**src/rtl/bus_fifo_slave_pkg.sv**
```systemverilog
// Shared register map, bit positions and status packing for bus_fifo_slave.
// Imported by the top level and the testbench.
package bus_fifo_slave_pkg;

  localparam logic [1:0] REG_DATA = 2'd0;
  localparam logic [1:0] REG_STAT = 2'd1;
  localparam logic [1:0] REG_CTRL = 2'd2;
  localparam logic [1:0] REG_FLAG = 2'd3;

  localparam int STAT_RX_NEMPTY = 0;
  localparam int STAT_RX_FULL   = 1;
  localparam int STAT_TX_NFULL  = 2;
  localparam int STAT_TX_EMPTY  = 3;
  localparam int STAT_RX_OVF    = 4;
  localparam int STAT_TX_OVF    = 5;

  localparam int CTRL_RX_IE = 0;
  localparam int CTRL_TX_IE = 1;
  localparam int CTRL_FLUSH = 7;

  localparam int FLAG_RX_OVF = 0;
  localparam int FLAG_TX_OVF = 1;

  typedef struct packed {
    logic tx_ovf;
    logic rx_ovf;
  } flags_t;

  function automatic logic [7:0] pack_stat(input logic rx_nempty, input logic rx_full,
                                           input logic tx_nfull, input logic tx_empty,
                                           input flags_t flags);
    logic [7:0] s;
    s = '0;
    s[STAT_RX_NEMPTY] = rx_nempty;
    s[STAT_RX_FULL]   = rx_full;
    s[STAT_TX_NFULL]  = tx_nfull;
    s[STAT_TX_EMPTY]  = tx_empty;
    s[STAT_RX_OVF]    = flags.rx_ovf;
    s[STAT_TX_OVF]    = flags.tx_ovf;
    return s;
  endfunction

endpackage

```
**src/rtl/bus_fifo_slave_fifo.sv**
```systemverilog
// Synchronous first-word-fall-through FIFO with flush; storage is not reset.
// Push is refused when full (even with a same-cycle pop); pop is ignored when empty.
module sync_fifo #(
  parameter int WIDTH = 8,
  parameter int DEPTH = 8
) (
  input  logic                     clk,
  input  logic                     rst,
  input  logic                     push,
  input  logic [WIDTH-1:0]         din,
  input  logic                     pop,
  input  logic                     flush,
  output logic [WIDTH-1:0]         head,
  output logic                     full,
  output logic                     empty,
  output logic [$clog2(DEPTH):0]   count
);

  localparam int AW = $clog2(DEPTH);
  localparam int CW = AW + 1;

  logic [WIDTH-1:0] mem_q [DEPTH];
  logic [AW-1:0]    wr_ptr_q, wr_ptr_d;
  logic [AW-1:0]    rd_ptr_q, rd_ptr_d;
  logic [CW-1:0]    count_q, count_d;
  logic             push_ok, pop_ok;

  assign full    = (count_q == CW'(DEPTH));
  assign empty   = (count_q == '0);
  assign count   = count_q;
  assign head    = mem_q[rd_ptr_q];
  assign push_ok = push & ~full;
  assign pop_ok  = pop & ~empty;

  // Pointers are AW bits wide, so they wrap modulo DEPTH naturally.
  always_comb begin
    wr_ptr_d = wr_ptr_q;
    rd_ptr_d = rd_ptr_q;
    count_d  = count_q;
    if (flush) begin
      wr_ptr_d = '0;
      rd_ptr_d = '0;
      count_d  = '0;
    end else begin
      if (push_ok) wr_ptr_d = wr_ptr_q + AW'(1);
      if (pop_ok)  rd_ptr_d = rd_ptr_q + AW'(1);
      count_d = count_q + CW'(push_ok) - CW'(pop_ok);
    end
  end

  always_ff @(posedge clk) begin
    if (!rst) begin
      wr_ptr_q <= '0;
      rd_ptr_q <= '0;
      count_q  <= '0;
    end else begin
      wr_ptr_q <= wr_ptr_d;
      rd_ptr_q <= rd_ptr_d;
      count_q  <= count_d;
    end
  end

  always_ff @(posedge clk) begin
    if (push_ok) mem_q[wr_ptr_q] <= din;
  end

endmodule

```
**src/rtl/bus_fifo_slave.sv**
```systemverilog
// MiniRISC bus slave bridging CPU reads/writes to RX and TX byte FIFOs.
// Optional registered interrupt and CTRL enable bits under `BUS_FIFO_IRQ_EN.
module bus_fifo_slave
  import bus_fifo_slave_pkg::*;
#(
  parameter logic [7:0] BASEADDR = 8'hE0,
  parameter int         DEPTH    = 8
) (
  input  logic       clk,
  input  logic       rst,
  input  logic [7:0] s_mst2slv_addr,
  input  logic       s_mst2slv_wr,
  input  logic       s_mst2slv_rd,
  input  logic [7:0] s_mst2slv_data,
  output logic [7:0] s_slv2mst_data,
  input  logic       rx_valid,
  input  logic [7:0] rx_data,
  output logic       rx_ready,
  output logic       tx_valid,
  output logic [7:0] tx_data,
  input  logic       tx_ready,
  output logic       irq
);

  localparam int CW = $clog2(DEPTH) + 1;

  logic       sel, rd_acc, wr_acc;
  logic [1:0] reg_sel;
  logic       flush;
  logic       rx_push, rx_pop, rx_full, rx_empty;
  logic       tx_push, tx_pop, tx_full, tx_empty;
  logic [7:0] rx_head, tx_head;
  logic [CW-1:0] rx_count, tx_count;
  flags_t     flags_q, flags_d;
  logic [1:0] ctrl_ie;
  logic [7:0] rd_data;

  assign sel     = (s_mst2slv_addr[7:2] == BASEADDR[7:2]);
  assign reg_sel = s_mst2slv_addr[1:0];
  assign rd_acc  = sel & s_mst2slv_rd;
  assign wr_acc  = sel & s_mst2slv_wr;

  assign flush    = wr_acc & (reg_sel == REG_CTRL) & s_mst2slv_data[CTRL_FLUSH];
  assign rx_ready = rst & ~rx_full;
  assign rx_push  = rx_valid & rx_ready;
  assign rx_pop   = rd_acc & (reg_sel == REG_DATA);
  assign tx_push  = wr_acc & (reg_sel == REG_DATA);
  assign tx_valid = ~tx_empty;
  assign tx_pop   = tx_valid & tx_ready;
  assign tx_data  = tx_empty ? 8'h00 : tx_head;

  sync_fifo #(.WIDTH(8), .DEPTH(DEPTH)) u_rx_fifo (
    .clk   (clk),
    .rst   (rst),
    .push  (rx_push),
    .din   (rx_data),
    .pop   (rx_pop),
    .flush (flush),
    .head  (rx_head),
    .full  (rx_full),
    .empty (rx_empty),
    .count (rx_count)
  );

  sync_fifo #(.WIDTH(8), .DEPTH(DEPTH)) u_tx_fifo (
    .clk   (clk),
    .rst   (rst),
    .push  (tx_push),
    .din   (s_mst2slv_data),
    .pop   (tx_pop),
    .flush (flush),
    .head  (tx_head),
    .full  (tx_full),
    .empty (tx_empty),
    .count (tx_count)
  );

  // Sticky overflow flags; a same-cycle set beats the write-1-to-clear.
  always_comb begin
    flags_d = flags_q;
    if (wr_acc && reg_sel == REG_FLAG) begin
      if (s_mst2slv_data[FLAG_RX_OVF]) flags_d.rx_ovf = 1'b0;
      if (s_mst2slv_data[FLAG_TX_OVF]) flags_d.tx_ovf = 1'b0;
    end
    if (rx_valid && rx_full)  flags_d.rx_ovf = 1'b1;
    if (tx_push && tx_full)   flags_d.tx_ovf = 1'b1;
  end

  always_ff @(posedge clk) begin
    if (!rst) flags_q <= '0;
    else      flags_q <= flags_d;
  end

`ifdef BUS_FIFO_IRQ_EN
  logic [1:0] ctrl_q, ctrl_d;
  logic       irq_q, irq_d;

  always_comb begin
    ctrl_d = ctrl_q;
    if (wr_acc && reg_sel == REG_CTRL) ctrl_d = s_mst2slv_data[1:0];
    irq_d = (ctrl_q[CTRL_RX_IE] & ~rx_empty) | (ctrl_q[CTRL_TX_IE] & tx_empty)
          | flags_q.rx_ovf | flags_q.tx_ovf;
  end

  always_ff @(posedge clk) begin
    if (!rst) begin
      ctrl_q <= '0;
      irq_q  <= 1'b0;
    end else begin
      ctrl_q <= ctrl_d;
      irq_q  <= irq_d;
    end
  end

  assign ctrl_ie = ctrl_q;
  assign irq     = irq_q;
`else
  assign ctrl_ie = 2'b00;
  assign irq     = 1'b0;
`endif

  // Read data is zero unless this slave is addressed, so it can be OR-combined.
  always_comb begin
    rd_data = 8'h00;
    if (rd_acc) begin
      case (reg_sel)
        REG_DATA: rd_data = rx_empty ? 8'h00 : rx_head;
        REG_STAT: rd_data = pack_stat(~rx_empty, rx_full, ~tx_full, tx_empty, flags_q);
        REG_CTRL: rd_data = {6'd0, ctrl_ie};
        default:  rd_data = {6'd0, flags_q.tx_ovf, flags_q.rx_ovf};
      endcase
    end
  end

  assign s_slv2mst_data = rd_data;

  logic unused_bits;
  assign unused_bits = ^{s_mst2slv_data[6:2], rx_count, tx_count};

endmodule

```
**config.mk**
```make
export PLATFORM = ihp-sg13g2
export DESIGN_NAME = bus_fifo_slave
export DESIGN_NICKNAME = d
export VERILOG_FILES = /design/src/rtl/bus_fifo_slave_pkg.sv /design/src/rtl/bus_fifo_slave_fifo.sv /design/src/rtl/bus_fifo_slave.sv
export SDC_FILE = /design/constraint.sdc
export NUM_CORES = 1
export LEC_CHECK = 0
export BUFFER_PORTS_ARGS = -buffer_cell sg13g2_buf_2
export CORE_ASPECT_RATIO = 1.75
export CORE_MARGIN = 20
export CORE_UTILIZATION = 36
export CTS_CLUSTER_DIAMETER = 30
export CTS_CLUSTER_SIZE = 4
export DETAILED_ROUTE_END_ITERATION = 8
export PLACE_DENSITY = 0.51
export SLEW_MARGIN = 20
export SYNTH_ARGS = -nofsm -noshare
export SYNTH_HDL_FRONTEND = slang
export SYNTH_SLANG_ARGS = --single-unit
```
**constraint.sdc**
```tcl
create_clock -name clk -period 2.7 [get_ports clk]
set_clock_uncertainty 0.2 [all_clocks]
set_input_delay 0.54 -clock clk [delete_from_list [all_inputs] [get_ports clk]]
set_output_delay 0.54 -clock clk [all_outputs]
set_load 0.02 [all_outputs]
```
==> results of run 1 <==
per-layer routing:
layer   vias to the layer above  wire length, um  global-route usage
Metal5                        -                0                   0
Metal4                        0              183                   0
Metal3                       37             9100              0.0800
Metal2                     2116            15200               0.170
Metal1                     2511                -                   -
sequential cells by signal, summed over array words and instances (netlist names), named ones only:
| register | count |
|---|---|
| flags_q | 2 |
| u_rx_fifo.count | 4 |
| u_rx_fifo.mem_q | 64 |
| u_rx_fifo.rd_ptr_q | 3 |
| u_rx_fifo.wr_ptr_q | 3 |
| u_tx_fifo.count | 4 |
| u_tx_fifo.mem_q | 64 |
| u_tx_fifo.rd_ptr_q | 3 |
| u_tx_fifo.wr_ptr_q | 3 |
stage by stage:
stage          cells  setup WS, ps
3_5_place_dp     756           296
3_3_place_gp     756           270
4_1_cts          809           196
5_1_grt          809          87.3
6_report         809           257
2_1_floorplan    729           536
layout by cell type (no fill, tap or decap), types with 9 or more instances in the layout:
cell type,Yosys,layout
dfrbpq_1,156,156
tiehi,1,156
mux2_1,139,139
buf_2,17,55
buf_8,5,34
mux4_1,32,32
buf_1,35,27
nor2_1,24,24
inv_1,17,21
a21oi_1,18,18
nand2_1,17,17
buf_16,0,16
nand2b_1,15,15
nor2b_1,11,11
nand4_1,9,9
xnor2_1,9,9
nand3_1,9,9
power by group:
group,switching (mW),internal [mW],total (mW)
sequential,0.0364,3.26,3.30
combinational,0.0996,0.121,0.221
clock,0.782,1.76,2.54
final timing paths:
path / start / to / slack (ps)
worst max-delay path: s_mst2slv_addr[5] / s_slv2mst_data[3] / 260
worst min register to register: u_rx_fifo.mem_q[0][0] / u_rx_fifo.mem_q[0][0] / 110
worst min-delay path: u_rx_fifo.mem_q[0][0] / u_rx_fifo.mem_q[0][0] / 110
worst max register to register: u_rx_fifo.count[0] / u_rx_fifo.mem_q[4][6] / 960
cells by family (layout without fill, tap and decap cells):
group | after synthesis | in the layout | synth area share
multiplexers | 171 | 171 | 0.272
flip-flops | 156 | 156 | 0.556
AND/OR/NAND/NOR | 123 | 123 | 0.0863
buffers and inverters | 75 | 155 | 0.0461
AO/OA/AOI/OAI | 34 | 34 | 0.0247
XOR/XNOR | 13 | 13 | 0.0137
other | 2 | 157 | 0.00106
cell type report:
type	instances	share of cell area
clock buffer	49	0.0906
clock inverter	4	0.00131
inverter	17	0.00557
multi-input combinational	341	0.329
sequential	156	0.460
tie	157	0.0686
timing repair buffer	85	0.0450
==> run metrics, run 1 <==
sequential area share after synthesis 0.556; drt wl/cell 30.3 um; count leader, synth dfrbpq_1; total power 6.06 mW; Crit Path Max Fanout 6; cell family with most CP delay simple AND/OR/NAND/NOR gates; critical path class primary input to output port; die area 56000 um2; CP peak stage delay 400 ps; Initial Utilization 0.368; GR Overflow Total 0; CP max stage cell nor4_1; hold_buf cts 0; Num CTS Buffers 49; routed wire length 24500 um; Max Cap Viol 0; CORE AREA 37300 um2; maximum number of pins on one net before global-route repair 17; chip height 298 um; Syn-to-layout area delta 20.8%; Std-Cell Rows 67; P_leak 1390 nW; CP cell instances buf_2 -> nor2b_2 -> nand4_1 -> buf_1 -> nor4_1 -> a22oi_1 -> inv_1 -> buf_2; critical path startpoint category primary input; Ports 49; Via Count 4664; Worst VDD drop 2.95 mV; placed cell area 15100 um2; final net count 837; Yosys reg bits 156; post-cts gate resize count 0; Clock Tree Buf Depth 3; WP data required 1960 ps; failing checks max-fanout violations; Total Routing Usage GR 0.0598; First-pass DRT Iterations 4; Root Driver buf_8; worst hold path type flip-flop to flip-flop; Slew HR 0.782; # diodes 0; die width 188 um; setup tns final 0 ps; max-fanout violation count 1; DRC errors left 0; gpl congestion 0.488; DP HPWL 18100 um; Avg Vias per Cell 5.77; CP Buf/Inv Count 4; Fin Hold WS 114 ps; Power Density 365 nW/um2; most frequent CP cell buf_2; hold depth 1; final max-slew violation count 0; synth top area cells dfrbpq_1 (56%), mux2_1 (18%), mux4_1 (8.9%); CP arrival 1700 ps; number of global-route vias before repair 5066; Setup Buffers After CTS 0; actual slew at the worst max-slew pin 547 ps; Setup crit end kind output port; synthesized instance count 574; Register Area 7640 um2; H-tree depth 5; Synth top cells by count dfrbpq_1 (156), mux2_1 (139), buf_1 (35); Fin. Hold Viols 0; Cell variety after synth 38; Syn Area/Cell 23.9 um2; RSZ-0062 raised after global routing false; initial antenna violation count 0; TritonCTS sink count 156; Clk Latency, worst-skew pair 370 ps; footprint of the multi-input gates 5460 um2; share of cells above drive strength 1 0.152; Synth top area share 0.556; fin crit period 2440 ps; final worst path period share 0.905; n_taps 0; Initial DRC Count 174; Reg2Reg Depth 6; Layout fillers 2170; Worst-path clk slew 30 ps; YS warnings 1; Synth area leader dfrbpq_1; fmax 409 MHz; area of the mapped netlist 13700 um2; status finished with violations; Layout Utilization 0.445; Setup violations, final 0; Design Area, Final 16600 um2; Most used DFF post-synth dfrbpq_1; IO buf count 47; CTS tree built; WP depth 8; ANT nets after route 0; first-pass GRT wire length 37000 um
Note: power is estimated with default switching activity, not from simulation.
==> run 2: changes to the inputs <==
--- a/config.mk
+++ b/config.mk
@@ -13,6 +13,7 @@
 export CTS_CLUSTER_SIZE = 4
 export DETAILED_ROUTE_END_ITERATION = 8
 export PLACE_DENSITY = 0.51
+export REMOVE_ABC_BUFFERS = 1
 export SLEW_MARGIN = 20
 export SYNTH_ARGS = -nofsm -noshare
 export SYNTH_HDL_FRONTEND = slang
==> run metrics, run 2 (same netlist as run 1, synthesis figures left out) <==
Comb power frac 0.037 (about the same); Crit Path Max Fanout 8 (+2); max-fanout violation count 1 (unchanged); worst hold path type flip-flop to flip-flop; ANT nets after route 0 (unchanged); Slew HR 0.771 (-0.0105); switching power 904 uW (-1.5%); Layout Utilization 0.445 (about the same); post-cts gate resize count 0 (unchanged); Initial DRC Count 195 (+12%); P_int 5.14 mW (about the same); Std-Cell Rows 67 (unchanged); routed wire length 25200 um (+2.8%); top flop regs u_rx_fifo.mem_q x64, u_tx_fifo.mem_q x64; CP peak stage delay 280 ps (-120 ps); number of global-route vias before repair 5174 (+2.1%); Setup crit end kind output port; Worst VDD drop 8.45 mV (+190%); Syn-to-layout area delta 20.7% (about the same); fmax 400 MHz (-2.2%); WP data required 1960 ps (about the same); reg2reg start u_rx_fifo.count[0]; final worst path period share 0.925 (+0.0205); drt wl/cell 31.0 um (+2.5%); Power Density 365 nW/um2 (-0.17%); Reg power frac 0.546 (+0.002); R2R setup slack 970 ps (about the same); Clk Latency, worst-skew pair 370 ps (about the same); first-pass GRT wire length 38500 um (+4.1%); chip height 298 um (unchanged); Worst-path clk slew 20 ps (about the same); setup tns final 0 ps (unchanged); die width 188 um (unchanged); Max Cap Viol 0 (unchanged); CP arrival 1760 ps (+60 ps); Setup Buffers After CTS 0 (unchanged); Fin Hold WS 114 ps (+0.269 ps); Highest Signal Layer Metal4; total power 6.05 mW (-0.23%); GR Overflow Total 0 (unchanged); final max-slew violation count 0 (unchanged); DP Cell Count 758 (+0.26%); initial antenna violation count 0 (unchanged); non-filler cells, final 811 (+0.25%); H-tree depth 5 (unchanged); CP cell instances buf_2 -> nor2b_2 -> nand4_1 -> buf_1 -> nor4_1 -> buf_1 -> a22oi_1 -> inv_1 -> buf_2; failing checks max-fanout violations; maximum number of pins on one net before global-route repair 17 (unchanged); Setup WS post-layout 202 ps (-55.2 ps); IO buf count 47 (unchanged); Total Routing Usage GR 0.0621 (+0.00234); Avg Vias per Cell 5.85 (+1.4%); leading cell types in the layout, fill and taps excluded dfrbpq_1 (156), tiehi (156), mux2_1 (139), buf_2 (50), buf_1 (35); wire length on Metal2 15600 um (+2.6%); DP HPWL 19100 um (+5.6%); final net count 839 (+0.24%); Initial Utilization 0.368 (unchanged); critical path startpoint category primary input; Place WS 189 ps (-107 ps); gpl congestion 0.520 (+6.7%); DRC errors left 0 (unchanged); Via Count 4741 (+1.7%); share of cells above drive strength 1 0.144 (-0.00777); Root Driver buf_8; CORE AREA 37300 um2 (unchanged); Setup crit start s_mst2slv_addr[5]; critical path class primary input to output port; length of routed Metal4 wiring 246 um (+34%); CTS tree built; FF-to-FF End u_rx_fifo.mem_q[0][4]; n_taps 0 (unchanged); status finished with violations; RSZ-0062 raised after global routing false; First-pass DRT Iterations 4 (unchanged); Fin. Hold Viols 0 (unchanged); P_leak 1390 nW (+0.37%); Design Area, Final 16600 um2 (about the same); hold_buf cts 0 (unchanged); Clock power frac 0.418 (about the same); Ports 49 (unchanged); CP max stage cell nor4_1; die area 56000 um2 (unchanged); # diodes 0 (unchanged); fin crit period 2500 ps (+55.2 ps); TritonCTS sink count 156 (unchanged); Num CTS Buffers 49 (unchanged); placed cell area 15100 um2 (about the same); Clock Tree Buf Depth 3 (unchanged); actual slew at the worst max-slew pin 573 ps (+26.4 ps); Metal3 routed WL 9310 um (+2.3%); Worst Setup EP s_slv2mst_data[5]; fraction of power spent switching nets 0.149 (-0.00193); Reg2Reg Depth 6 (unchanged); Setup violations, final 0 (unchanged)
run 2: how the worst min path moves through the flow:
stage          slack (ps)                    end  cells after the start                  start
6_report              110  u_tx_fifo.mem_q[3][6]                      1  u_tx_fifo.mem_q[3][6]
5_1_grt               130  u_rx_fifo.mem_q[5][1]                      1  u_rx_fifo.mem_q[5][1]
4_1_cts               120  u_tx_fifo.mem_q[4][3]                      1  u_tx_fifo.mem_q[4][3]
3_5_place_dp          110  u_rx_fifo.mem_q[0][5]                      1  u_rx_fifo.mem_q[0][5]
3_3_place_gp          110  u_rx_fifo.mem_q[4][6]                      1  u_rx_fifo.mem_q[4][6]
2_1_floorplan          90             flags_q[0]                      2             flags_q[0]
run 2: routing by layer:
metal   GRT usage  vias to the layer above
Metal1          -                     2513
Metal2      0.177                     2184
Metal3     0.0820                       44
Metal4    0.00136                        0
Metal5          0                        -
run 2: worst max-delay path, delay by kind of cell:
| family | cells | cell delay (ps) |
|---|---|---|
| AOI/OAI and AO/OA | 1 | 90 |
| buffers and inverters | 5 | 570 |
| and+or+nand+nor | 3 | 550 |
run 2: power by group through the flow:
stage,Combinational (mW),Clock [mW],Sequential [mW]
5_1_grt,0.245,2.67,3.31
3_5_place_dp,0.218,0,3.33
4_1_cts,0.220,2.57,3.30
2_1_floorplan,0.157,0,3.31
3_3_place_gp,0.216,0,3.32
6_report,0.222,2.53,3.30
run 2: final cells by class:
class / instances / area [um2]
fill: 2174 / 20700
sequential: 156 / 7640
timing repair buffer: 87 / 737
clock buffer: 49 / 1500
clock inverter: 4 / 21.8
inverter: 17 / 92.5
tie: 157 / 1140
multi-input combinational: 341 / 5460
